--- src/rtl/load_store_unit.sv ---
// Load/store unit: maps byte-addressed RISC-V loads/stores onto a word-addressed data memory.
// Define LSU_MISALIGN_SPLIT_EN to perform misaligned accesses (split across two words when needed).
module load_store_unit #(
   parameter int MEM_AW = 10
) (
   input  logic              clk,
   input  logic              rst,
   input  logic              req_valid,
   output logic              req_ready,
   input  logic              req_store,
   input  logic [2:0]        req_funct3,
   input  logic [31:0]       req_addr,
   input  logic [31:0]       req_wdata,
   input  logic [4:0]        req_rd,
   output logic              resp_valid,
   input  logic              resp_ready,
   output logic [31:0]       resp_rdata,
   output logic [4:0]        resp_rd,
   output logic              resp_store,
   output logic              resp_err,
   output logic              mem_valid,
   input  logic              mem_ready,
   output logic              mem_we,
   output logic [3:0]        mem_be,
   output logic [MEM_AW-1:0] mem_addr,
   output logic [31:0]       mem_wdata,
   input  logic [31:0]       mem_rdata
);

   typedef enum logic [1:0] {IDLE, ACC0, ACC1, RESP} state_t;
   state_t state, state_nx;

   logic              store_q;
   logic [2:0]        f3_q;
   logic [1:0]        off_q;
   logic [MEM_AW-1:0] word_q;
   logic [31:0]       wdata_q;
   logic [4:0]        rd_q;
   logic              split_q;
   logic [31:0]       lo_q;
   logic              err_q;
   logic [31:0]       rdata_q;

   function automatic logic [3:0] base_be(input logic [1:0] size);
      case (size)
         2'd0:    base_be = 4'b0001;
         2'd1:    base_be = 4'b0011;
         default: base_be = 4'b1111;
      endcase
   endfunction

   // Bytes of {hi,lo} starting at byte offset off.
   function automatic logic [31:0] extract(input logic [31:0] hi, input logic [31:0] lo,
                                           input logic [1:0] off);
      case (off)
         2'd0:    extract = lo;
         2'd1:    extract = {hi[7:0],  lo[31:8]};
         2'd2:    extract = {hi[15:0], lo[31:16]};
         default: extract = {hi[23:0], lo[31:24]};
      endcase
   endfunction

   function automatic logic [31:0] extend(input logic [31:0] raw, input logic [2:0] f3);
      logic signed [7:0]  sb;
      logic signed [15:0] sh;
      sb = raw[7:0];
      sh = raw[15:0];
      case (f3)
         3'd0:    extend = 32'(sb);
         3'd1:    extend = 32'(sh);
         3'd4:    extend = {24'd0, raw[7:0]};
         3'd5:    extend = {16'd0, raw[15:0]};
         default: extend = raw;
      endcase
   endfunction

   // Request decode, evaluated on the raw request at capture
   logic [2:0] req_bytes;
   logic       req_cross, f3_err, range_err, misalign_err, req_err, req_split;

   always_comb begin
      case (req_funct3[1:0])
         2'd0:    req_bytes = 3'd1;
         2'd1:    req_bytes = 3'd2;
         default: req_bytes = 3'd4;
      endcase
      req_cross = ({1'b0, req_addr[1:0]} + req_bytes) > 3'd4;
      f3_err    = req_store ? (req_funct3 > 3'd2)
                            : (req_funct3 == 3'd3 || req_funct3 == 3'd6 || req_funct3 == 3'd7);
      range_err = |req_addr[31:MEM_AW+2];
`ifdef LSU_MISALIGN_SPLIT_EN
      misalign_err = req_cross && (&req_addr[MEM_AW+1:2]);
      req_split    = req_cross;
`else
      misalign_err = ((req_funct3[1:0] == 2'd1) && req_addr[0]) ||
                     ((req_funct3[1:0] == 2'd2) && (req_addr[1:0] != 2'd0));
      req_split    = 1'b0;
`endif
      req_err = f3_err || range_err || misalign_err;
   end

   // Lanes and data for both possible words; the upper half belongs to word A+1
   logic [7:0]  be8;
   logic [63:0] wd64;
   assign be8  = {4'b0000, base_be(f3_q[1:0])} << off_q;
   assign wd64 = {32'd0, wdata_q} << {off_q, 3'b000};

   always_comb begin
      state_nx = state;
      case (state)
         IDLE: if (req_valid) state_nx = req_err ? RESP : ACC0;
         ACC0: if (mem_ready) state_nx = split_q ? ACC1 : RESP;
         ACC1: if (mem_ready) state_nx = RESP;
         RESP: if (resp_ready) state_nx = IDLE;
         default: state_nx = IDLE;
      endcase
   end

   always_ff @(posedge clk or posedge rst) begin
      if (rst) begin
         state   <= IDLE;
         err_q   <= 1'b0;
         rdata_q <= 32'd0;
      end else begin
         state <= state_nx;
         if (state == IDLE && req_valid) begin
            err_q   <= req_err;
            rdata_q <= 32'd0;
         end else if (state == ACC0 && mem_ready && !split_q && !store_q) begin
            rdata_q <= extend(extract(32'd0, mem_rdata, off_q), f3_q);
         end else if (state == ACC1 && mem_ready && !store_q) begin
            rdata_q <= extend(extract(mem_rdata, lo_q, off_q), f3_q);
         end
      end
   end

   always_ff @(posedge clk) begin
      if (state == IDLE && req_valid) begin
         store_q <= req_store;
         f3_q    <= req_funct3;
         off_q   <= req_addr[1:0];
         word_q  <= req_addr[MEM_AW+1:2];
         wdata_q <= req_wdata;
         rd_q    <= req_rd;
         split_q <= req_split;
      end
      if (state == ACC0 && mem_ready) lo_q <= mem_rdata;
   end

   assign req_ready  = (state == IDLE);
   assign resp_valid = (state == RESP);
   assign resp_rdata = rdata_q;
   assign resp_err   = err_q;
   assign resp_rd    = rd_q;
   assign resp_store = store_q;

   assign mem_valid = (state == ACC0) || (state == ACC1);
   assign mem_we    = mem_valid && store_q;
   assign mem_be    = (state == ACC0) ? be8[3:0] : (state == ACC1) ? be8[7:4] : 4'b0000;
   assign mem_addr  = (state == ACC1) ? word_q + MEM_AW'(1) : word_q;
   assign mem_wdata = (state == ACC1) ? wd64[63:32] : wd64[31:0];

endmodule

--- config.mk ---
export PLATFORM = asap7
export DESIGN_NAME = load_store_unit
export DESIGN_NICKNAME = d
export VERILOG_FILES = /design/src/rtl/load_store_unit.sv
export SDC_FILE = /design/constraint.sdc
export NUM_CORES = 1
export LEC_CHECK = 0
export ABC_CLOCK_PERIOD_IN_PS = 580
export BUFFER_PORTS_ARGS = -buffer_cell BUFx3_ASAP7_75t_R
export CAP_MARGIN = 20
export CORE_ASPECT_RATIO = 1.25
export CORE_MARGIN = 1
export CORE_UTILIZATION = 45
export CORNER = BC
export DETAILED_ROUTE_END_ITERATION = 7
export HOLD_SLACK_MARGIN = 15.0
export PLACE_DENSITY = 0.73
export REMOVE_ABC_BUFFERS = 1
export SLEW_MARGIN = 10
export SYNTH_ARGS = -nofsm -noshare
export SYNTH_HDL_FRONTEND = slang
export SYNTH_SLANG_ARGS = --single-unit
--- constraint.sdc ---
# times in ps, capacitances in fF
create_clock -name clk -period 580 [get_ports clk]
set_input_delay 0 -clock clk [delete_from_list [all_inputs] [get_ports clk]]
set_output_delay 0 -clock clk [all_outputs]
set_load 2 [all_outputs]
--- asap7_excerpts/config.mk ---
# Excerpt of asap7/config.mk
# The design's config.mk overrides what is set with ?=.
export DONT_USE_CELLS          = *x1p*_ASAP7* *xp*_ASAP7*
export DONT_USE_CELLS          += SDF* ICG*
export PLACE_DENSITY ?= 0.60
export MIN_ROUTING_LAYER       ?= M2
export MIN_CLK_ROUTING_LAYER   ?= M4
export MAX_ROUTING_LAYER       ?= M7
--- asap7_excerpts/tech.lef ---
# Excerpt of asap7/lef/asap7_tech_1x_201209.lef
LAYER M1
  TYPE ROUTING ;
  DIRECTION VERTICAL ;
  PITCH 0.036 ;
  WIDTH 0.018 ;
END M1
LAYER M2
  TYPE ROUTING ;
  DIRECTION HORIZONTAL ;
  WIDTH 0.018 ;
  PITCH 0.045 0.036 ;
END M2
LAYER M3
  TYPE ROUTING ;
  DIRECTION VERTICAL ;
  PITCH 0.036 ;
  WIDTH 0.018 ;
END M3
LAYER M4
  TYPE ROUTING ;
  DIRECTION HORIZONTAL ;
  PITCH 0.048 ;
  WIDTH 0.024 ;
END M4
LAYER M5
  TYPE ROUTING ;
  DIRECTION VERTICAL ;
  PITCH 0.048 ;
  WIDTH 0.024 ;
END M5
LAYER M6
  TYPE ROUTING ;
  DIRECTION HORIZONTAL ;
  PITCH 0.064 ;
  WIDTH 0.032 ;
END M6
LAYER M7
  TYPE ROUTING ;
  DIRECTION VERTICAL ;
  PITCH 0.064 ;
  WIDTH 0.032 ;
  TYPE ROUTING ;
  DIRECTION VERTICAL ;
END M7
# Excerpt of asap7/lef/asap7sc7p5t_28_R_1x_220121a.lef
SITE asap7sc7p5t
  CLASS CORE ;
  SIZE 0.054 BY 0.270 ;
END asap7sc7p5t
--- asap7_excerpts/setRC.tcl ---
# Excerpt of asap7/setRC.tcl
# Resistance in kohm and capacitance in fF, per um of wire. Final timing uses extracted values instead.
set_layer_rc -layer M2 -resistance 4.62311E-02 -capacitance 1.84542E-01
set_layer_rc -layer M3 -resistance 3.63251E-02 -capacitance 1.53955E-01
set_layer_rc -layer M4 -resistance 2.03083E-02 -capacitance 1.89434E-01
set_layer_rc -layer M5 -resistance 1.93005E-02 -capacitance 1.71593E-01
set_layer_rc -layer M6 -resistance 1.18619E-02 -capacitance 1.76146E-01
set_layer_rc -layer M7 -resistance 1.25311E-02 -capacitance 1.47030E-01
set_wire_rc -signal -resistance 3.23151E-02 -capacitance 1.73323E-01
set_wire_rc -clock -resistance 5.13971E-02 -capacitance 1.44549E-01
--- asap7_excerpts/cells.lib ---
/* An excerpt, not the whole library; the values are those that the flow read. It holds, for a
   selection of cell families, the type with the most instances after synthesis. It also covers part
   of the worst setup path after synthesis. Some of that path's arcs have their delay table, with
   only the index points near the path's slews and loads. Further tables are examples, with their
   first few index points only. All files have the units and conditions of the first. Other cells,
   attributes and tables are omitted. */
/* asap7/lib/NLDM/asap7sc7p5t_AO_RVT_FF_nldm_211120.lib.gz */
library (asap7sc7p5t_AO_RVT_FF_nldm_211120) {
  delay_model : table_lookup;
  capacitive_load_unit (1,ff);
  leakage_power_unit : "1pW";
  time_unit : "1ps";
  voltage_unit : "1V";
  input_threshold_pct_fall : 50;
  input_threshold_pct_rise : 50;
  nom_temperature : 0;
  nom_voltage : 0.77;
  output_threshold_pct_fall : 50;
  output_threshold_pct_rise : 50;
  slew_lower_threshold_pct_fall : 10;
  slew_lower_threshold_pct_rise : 10;
  slew_upper_threshold_pct_fall : 90;
  slew_upper_threshold_pct_rise : 90;
  operating_conditions (PVT_0P77V_0C) {
    process : 1;
    temperature : 0;
    voltage : 0.77;
  }
  cell (AO21x1_ASAP7_75t_R) {
    area : 0.08748;
    leakage_power () {
      value : 82.0151;
    }
    pin (Y) {
      direction : output;
      function : "(A1 * A2) + (B)";
      max_capacitance : 46.08;
    }
    pin (A1) {
      direction : input;
      capacitance : 0.620008;
    }
    pin (A2) {
      direction : input;
      capacitance : 0.634173;
    }
    pin (B) {
      direction : input;
      capacitance : 0.634463;
    }
  }
}
/* asap7/lib/NLDM/asap7sc7p5t_INVBUF_RVT_FF_nldm_220122.lib.gz */
library (asap7sc7p5t_INVBUF_RVT_FF_nldm_211120) {
  lu_table_template (delay_template_7x7_x1) {
    variable_1 : input_net_transition;
    variable_2 : total_output_net_capacitance;
  }
  cell (BUFx2_ASAP7_75t_R) {
    area : 0.0729;
    pin (Y) {
      direction : output;
      function : "A";
      max_capacitance : 92.16;
      timing () {
        related_pin : "A";
        timing_sense : positive_unate;
        timing_type : combinational;
        cell_fall (delay_template_7x7_x1) {
          index_1 ("20, 40");
          index_2 ("2.88, 5.76, 11.52");
          values ( \
            "20.3794, 24.1683, 31.066", \
            "25.2633, 29.1814, 36.1697" \
          );
        }
      }
    }
    pin (A) {
      direction : input;
      capacitance : 0.577042;
    }
  }
}
/* asap7/lib/NLDM/asap7sc7p5t_SIMPLE_RVT_FF_nldm_211120.lib.gz */
library (asap7sc7p5t_SIMPLE_RVT_FF_nldm_250407) {
  lu_table_template (delay_template_7x7) {
    variable_1 : input_net_transition;
    variable_2 : total_output_net_capacitance;
  }
  cell (AND2x2_ASAP7_75t_R) {
    area : 0.08748;
    cell_leakage_power : 91.3895;
    leakage_power () {
      value : 91.3895;
    }
    pin (Y) {
      direction : output;
      function : "(A * B)";
      max_capacitance : 92.16;
    }
    pin (A) {
      direction : input;
      capacitance : 0.565527;
    }
    pin (B) {
      direction : input;
      capacitance : 0.577011;
    }
  }
  cell (NOR2x1_ASAP7_75t_R) {
    area : 0.08748;
    cell_leakage_power : 45.8729;
    leakage_power () {
      value : 45.8729;
    }
    pin (Y) {
      direction : output;
      function : "(!A * !B)";
      max_capacitance : 46.08;
    }
    pin (A) {
      direction : input;
      capacitance : 1.08944;
    }
    pin (B) {
      direction : input;
      capacitance : 1.10419;
    }
  }
  cell (OR3x2_ASAP7_75t_R) {
    area : 0.10206;
    pin (Y) {
      direction : output;
      function : "(A) + (B) + (C)";
      max_capacitance : 92.16;
      timing () {
        related_pin : "C";
        timing_sense : positive_unate;
        timing_type : combinational;
        cell_fall (delay_template_7x7) {
          index_1 ("10, 20, 40");
          index_2 ("1.44, 2.88, 5.76, 11.52");
          values ( \
            "25.3237, 28.2422, 32.9567, 40.8896", \
            "27.023, 29.9376, 34.6591, 42.5824", \
            "29.9781, 32.9546, 37.7433, 45.7129" \
          );
        }
      }
    }
    pin (A) {
      direction : input;
      capacitance : 0.654571;
    }
    pin (B) {
      direction : input;
      capacitance : 0.613134;
    }
    pin (C) {
      direction : input;
      capacitance : 0.643408;
    }
  }
  cell (XOR2x2_ASAP7_75t_R) {
    area : 0.16038;
    pin (Y) {
      direction : output;
      function : "(A * !B) + (!A * B)";
      max_capacitance : 92.16;
      timing () {
        related_pin : "B";
        timing_sense : non_unate;
        timing_type : combinational;
        cell_rise (delay_template_7x7) {
          index_1 ("5, 10, 20");
          index_2 ("1.44, 2.88, 5.76");
          values ( \
            "23.7563, 26.3745, 30.8549", \
            "25.3921, 28.0178, 32.4869", \
            "28.3523, 30.9757, 35.4471" \
          );
        }
      }
    }
    pin (A) {
      direction : input;
      capacitance : 0.995826;
    }
    pin (B) {
      direction : input;
      capacitance : 1.08174;
    }
  }
}
/* asap7/lib/NLDM/asap7sc7p5t_SEQ_RVT_FF_nldm_220123.lib */
library (asap7sc7p5t_SEQ_RVT_FF_nldm_220123) {
  lu_table_template (delay_template_7x7) {
    variable_1 : input_net_transition;
    variable_2 : total_output_net_capacitance;
  }
  power_lut_template (passive_power_template_7x1) {
    variable_1 : input_transition_time;
  }
  cell (DFFASRHQNx1_ASAP7_75t_R) {
    area : 0.37908;
    pin (QN) {
      direction : output;
      function : "IQN";
      max_capacitance : 46.08;
      timing () {
        related_pin : "CLK";
        timing_sense : non_unate;
        timing_type : rising_edge;
        cell_fall (delay_template_7x7) {
          index_1 ("5, 10, 20");
          index_2 ("1.44, 2.88");
          values ( \
            "40.4407, 46.7566", \
            "41.9779, 48.2945", \
            "44.7739, 51.0991" \
          );
        }
      }
    }
    pin (CLK) {
      direction : input;
      capacitance : 0.503152;
    }
    pin (D) {
      direction : input;
      capacitance : 0.623429;
    }
    pin (RESETN) {
      direction : input;
      capacitance : 0.802909;
    }
    pin (SETN) {
      direction : input;
      capacitance : 1.16446;
    }
    ff (IQN,IQNN) {
      clear : "!SETN";
      clocked_on : "CLK";
      next_state : "!D";
      preset : "!RESETN";
    }
  }
  cell (DFFHQNx1_ASAP7_75t_R) {
    area : 0.2916;
    leakage_power () {
      value : 150.698;
    }
    pin (QN) {
      direction : output;
      function : "IQN";
      max_capacitance : 46.08;
    }
    pin (CLK) {
      direction : input;
      capacitance : 0.52201;
      internal_power () {
        when : "(!D * !QN)";
        fall_power (passive_power_template_7x1) {
          index_1 ("5, 10");
          values ( \
            "0.729938, 0.724046" \
          );
        }
      }
    }
    pin (D) {
      direction : input;
      capacitance : 0.62135;
    }
    ff (IQN,IQNN) {
      clocked_on : "CLK";
      next_state : "!D";
    }
  }
}
# Yosys cells after proc, flatten, opt, wreduce, memory -nomap -nowiden
# Index checks and enable logic that the tools add are counted.
[word_totals]
ramBits = 0
mem_count = 0
reg_bits = 120
latch_bits = 0
romBits = 0
[op_classes]
n_eq_ne = 18
n_mul = 0
magnitude_cmp = 1
add_sub_neg = 1
n_shift = 2
div_mod_pow = 0
n_mux = 18
reduce_logical = 24
bitwise = 0
[op_table]
columns = ["op", "count"]
rows = [
  ["$pmux 32 s4", 2],
  ["$pmux 32 s3", 2],
  ["$mux 32", 4],
  ["$shl 32x5->64", 1],
  ["$reduce_or 20->1", 1],
  ["$eq 3x3->1 const B", 4],
  ["$add 10x1->10 const B", 1],
  ["$mux 10", 1],
  ["$eq 2x1->1 const B", 4],
  ["$eq 2x2->1 const B", 4],
  ["$logic_and 1x1->1", 8],
  ["$mux 2", 4],
  ["$mux 4", 2],
  ["$pmux 4 s2", 1],
  ["$shl 4x2->8", 1],
  ["$logic_not 2->1", 3],
  ["$logic_or 1x1->1", 6],
  ["$ne 2x2->1 const B", 3],
  ["$pmux 2 s3", 1],
  ["$reduce_and 4->1", 1],
  ["$eq 3x1->1 const B", 1],
  ["$eq 3x2->1 const B", 1],
  ["$gt 3x2->1 const B", 1],
  ["$logic_not 3->1", 1],
  ["other kinds (6)", 6],
]

# Logic depth before layout (Yosys ltp)
[depth]
ltp_word = 9
mapped_depth = 9

# Least setup slack after synthesis
# No wires, ideal clock.
[synth_timing]
path_type = "register -> output"
startpoint = "reg state[1]"
endpoint = "out mem_addr[9]"
required_ps = 580.0
n_path_buf = 1
slack_ps = 359.7
path_stages_with_launch = 7
arrival_time_ps = 220.3
path_cell_list = "DFFASRHQNx1 > BUFx2 > OR5x1 > OR3x2 > OR3x2 > OR3x2 > XOR2x2"
[synth_via]
elab_chain_cells = 2
[synth_rtl]
columns = ["item", "line_no", "source"]
rows = [
  ["from (decl)", "31", "state_t state, state_nx;"],
  ["from (signal assigned)", "125", "state <= state_nx;"],
  ["$eq 2x2->1", "160", "assign mem_addr = (state == ACC1) ? word_q + MEM_AW'(1) : word_q;"],
  ["$mux 10", "160", ""],
  ["to (decl)", "25", "output logic [MEM_AW-1:0] mem_addr,"],
]
# No other way between the ends.

# Worst setup path in the final report
[layout_timing]
startpoint = "reg off_q[1]"
endpoint = "out mem_wdata[18]"
[layout_via]
elab_chain_cells = 2
[layout_rtl]
columns = ["item", "line_no", "source"]
rows = [
  ["from (decl)", "35", "logic [1:0] off_q;"],
  ["from (signal assigned)", "141", "off_q <= req_addr[1:0];"],
  ["$shl 32x5->64", "106", "assign wd64 = {32'd0, wdata_q} << {off_q, 3'b000};"],
  ["$mux 32", "161", "assign mem_wdata = (state == ACC1) ? wd64[63:32] : wd64[31:0];"],
  ["to (decl)", "26", "output logic [31:0] mem_wdata,"],
]
# No other way between the ends.

# The excerpt's cells in the synthesized netlist
[synth_cells_by_type]
columns = ["cell_type", "count", "area_um2"]
rows = [
  ["AO21x1", 177, 15.484],
  ["AND2x2", 88, 7.698],
  ["NOR2x1", 86, 7.523],
  ["DFFHQNx1", 85, 24.786],
  ["BUFx2", 62, 4.520],
  ["DFFASRHQNx1", 35, 13.268],
  ["XOR2x2", 6, 0.962],
  ["OR3x2", 3, 0.306],
  ["types not in the excerpt (28)", 328, 33.213],
  ["total", 870, 107.761],
]

# Slew, load and delay along the worst setup path after synthesis
# No wires, ideal clock.
[synth_path_start]
path_type = "register -> output"
launch_clk_at_ps = 0.0
[synth_arcs]
columns = ["cell_type", "pins", "edges", "input_slew_ps", "output_load_fF", "cell_delay_ps", "out_arrival_ps"]
rows = [
  ["DFFASRHQNx1", "CLK to QN", "rise to fall", 0.0, 2.47, 43.4, 43.4],
  ["BUFx2", "A to Y", "fall to fall", 24.6, 6.59, 26.3, 69.7],
  ["OR5x1", "A to Y", "fall to fall", 19.6, 2.80, 36.3, 106.0],
  ["OR3x2", "C to Y", "fall to fall", 22.3, 3.35, 31.1, 137.0],
  ["OR3x2", "C to Y", "fall to fall", 15.4, 3.35, 29.9, 167.0],
  ["OR3x2", "C to Y", "fall to fall", 15.4, 1.65, 26.7, 193.6],
  ["XOR2x2", "B to Y", "fall to rise", 11.0, 2.00, 26.7, 220.3],
]
[synth_capture]
arrival_time_ps = 220.3
required_ps = 580.0
slack_ps = 359.7

==> impl_metrics.csv <==
group,metric,value,unit
run_status,status,"complete, no violations",
power_and_ir_drop,p_leak,0.101,µW
sta,fin_crit_sh,72.5,%
clock_network,ctsHtreeMaxLevel,4,
worst_setup_path,cp-start-kind,"register",
synth,ys_seq_area_share,35.3,%
sta,maxClockFrequency,2380,MHz
global_routing,grt_max_degree,80,
route,drc,0,
sta,tns,0,ps
floorplanning,coreArea,234,µm²
sta,finalHoldViolCount,0,
clock_network,cts_root_buf,"BUFx4",
sta,worst_pin_slew,190,ps
finish,layout.cells.most_common,"BUFx2",
place,numPortBuffers,198,
power_and_ir_drop,p_per_area,17300,nW/µm²
route,ant_nets,0,
route,first_iter_violations,295,
clock_network,cts_tree,"done",
worst_setup_path,crit_fanout,79,
synth,synth_comb_area_leader,"compound AO/OA/AOI/OAI gates",
hold_path,min_path_type,"input port to register",
worst_setup_path,crit_type,"register to output port",
route,avgViaCountPerCell,6.80,
clock_network,clk_pin_slew,11,ps
floorplanning,num_rows,63,
sta,final-setup-viol-count,0,
sta,final.setup_skew,3.15,ps
worst_setup_path,critPathLaunch,"off_q[1]",
synth,ys_warn_count,1,
global_routing,grt_pass1_vias,9514,
finish,drive_gt1_share,58.7,%
synth,synth_compound_area_share,34.2,%
finish,layout-area-overhead-vs-synth,57.0,%
finish,fin_util,72.2,%
finish,nNetsFinal,1692,
worst_setup_path,cp-endpoint,"mem_wdata[18]",
synth,synth.avg_cell_area,0.124,µm²
synth,yosysTopAreaCell,"DFFHQNx1",
synth,yosys-top-cells-area,"DFFHQNx1 (23%), AO21x1 (14%), DFFASRHQNx1 (12%), AND2x2 (7.1%), NOR2x1 (7.0%)",
finish,antenna_cells,0,
clock_network,clockBufferDepth,2,
job,maxCapViolCount,0,
sta,drv_slew,0,
sta,rsz0062_at_grt,"no",
hold_path,hp-start,"req_valid",
synth,synth_xor_area_share,1.04,%
floorplanning,fp.dieArea,306,µm²
route,wl,3660,µm
worst_setup_path,arrival,421,ps
synth,yosysTopAreaCellShare,23.0,%
worst_setup_path,ff2ff_path_depth,7,
global_routing,grt_use_total,11.7,%
worst_setup_path,r2r_end,"resp_rdata[17]",
global_routing,overflow,0,
worst_setup_path,r2r_start,"off_q[1]",
sta,maxSlewHeadroom,40.5,%
floorplanning,initial_utilization,46.0,%
sta,min_period,421,ps
place,dpl.hpwl,1900,µm
route,post_drt_wl_per_cell,2.13,µm
clock_network,worstSkewPairLatency,62,ps
floorplanning,die-width,15.8,µm
global_routing,grt_pass1_wl,4560,µm
synth,synth-seq-cells,120,
sta,whs,15.8,ps
synth,syn_area,108,µm²
route,vias,11700,
clock_network,cts_made_buffers,17,
floorplanning,die_h,19.3,µm
place,place_congestion,0.582,
floorplanning,ios,199,
clock_network,cts_sinks,120,
worst_setup_path,crit_required,580,ps
synth,synth_fa_ha_area_share,0,%
worst_setup_path,critPathCaptureType,"output port",
synth,ys_types,36,
clock_network,post_cts.repair.setup_buffers,0,
synth,yosys.area_share.simple,22.0,%
route,dr.pass1.iters,4,
finish,layout_common_cells,"BUFx2 (523), BUFx3 (203), AO21x1 (177)",
synth,synthCells,870,
power_and_ir_drop,ir_drop,6.86,mV
worst_setup_path,r2r_slack,171,ps
==> cell families after synthesis <==
kind of cell	after synthesis
xor+xnor	7
compound gates	345
flops	120
other cells	1
simple gates	265
buf+inv	132
==> synthesized netlist by cell type (all sizes together) <==
| master | count |
|---|---|
| AOI21 | 23 |
| AND2 | 88 |
| AOI211 | 9 |
| OAI22 | 23 |
| OR3 | 24 |
| DFFASRHQN | 35 |
| OA211 | 36 |
| OR2 | 21 |
| OA22 | 8 |
| BUF | 68 |
| AND3 | 9 |
| XOR2 | 6 |
| NAND2 | 29 |
| AO22 | 16 |
| INV | 64 |
| TIEHI | 1 |
| OAI21 | 13 |
| NOR3 | 1 |
| DFFHQN | 85 |
| XNOR2 | 1 |
| AO211 | 1 |
| OA21 | 5 |
| AO32 | 33 |
| AO221 | 1 |
| OR4 | 3 |
| OR5 | 4 |
| AO21 | 177 |
| NOR2 | 86 |
==> power by group <==
group / total, µW / internal, µW / switching [µW]
Sequential: 731 / 576 / 155
Combinational: 1830 / 989 / 843
Clock: 356 / 219 / 137
Total: 2920 / 1780 / 1140
==> flip-flops by register name (all words and copies together), names as in the netlist <==
name        cells
state           2
f3_q            3
lo_q           32
off_q           2
word_q         10
resp_store      1
wdata_q        32
resp_rdata     32
resp_err        1
resp_rd         5
==> layout make-up <==
class,instances,area (µm²)
tie,35,1.53
tap,126,3.67
inverter,64,2.92
clock inverter,7,0.481
timing repair buffer,727,56.3
clock buffer,25,4.56
fill,1044,65.0
sequential,120,38.1
multi-input combinational,617,61.7
==> stage by stage <==
step | setup slack (ps) | total power, µW | std cells | area, µm²
2_1_floorplan | 42.5 | 1960 | 836 | 104
3_3_place_gp | 198 | 2290 | 1166 | 126
3_5_place_dp | 197 | 2300 | 1166 | 126
4_1_cts | 183 | 2800 | 1440 | 148
5_1_grt | 154 | 2990 | 1721 | 169
6_report | 159 | 2920 | 1721 | 169
==> timing repair <==
item	in CTS	in global routing
hold endpoints to repair	155	153
hold buffers	242	279
resized for setup	0	0
==> how the worst min path moves through the flow <==
stage | to | slack [ps] | cells past startpoint
6_report | off_q[0] | 16 | 7
5_1_grt | resp_rdata[0] | 14 | 6
4_1_cts | state[1] | -39 | 3
3_5_place_dp | wdata_q[28] | 15 | 2
3_3_place_gp | wdata_q[0] | 14 | 2
2_1_floorplan | lo_q[7] | 4 | 1
==> per-layer routing <==
layer / vias to the layer above / GRT usage (%) / wire length [µm]
M4: 163 / 4.03 / 429
M2: 6177 / 23.6 / 1090
M7: - / 0 / 0
M5: 0 / 3.73 / 161
M3: 923 / 25.2 / 1980
M1: 4435 / - / -
M6: 0 / 0 / 0
==> worst max-delay path, stage by stage (launching register included) <==
cell	delay [ps]
DFFHQNx2	39
BUFx3	59
INVx1	77
BUFx3	48
AO21x1	51
OAI22x1	24
BUFx3	19
No activity file was read; power rests on OpenSTA's default activity.
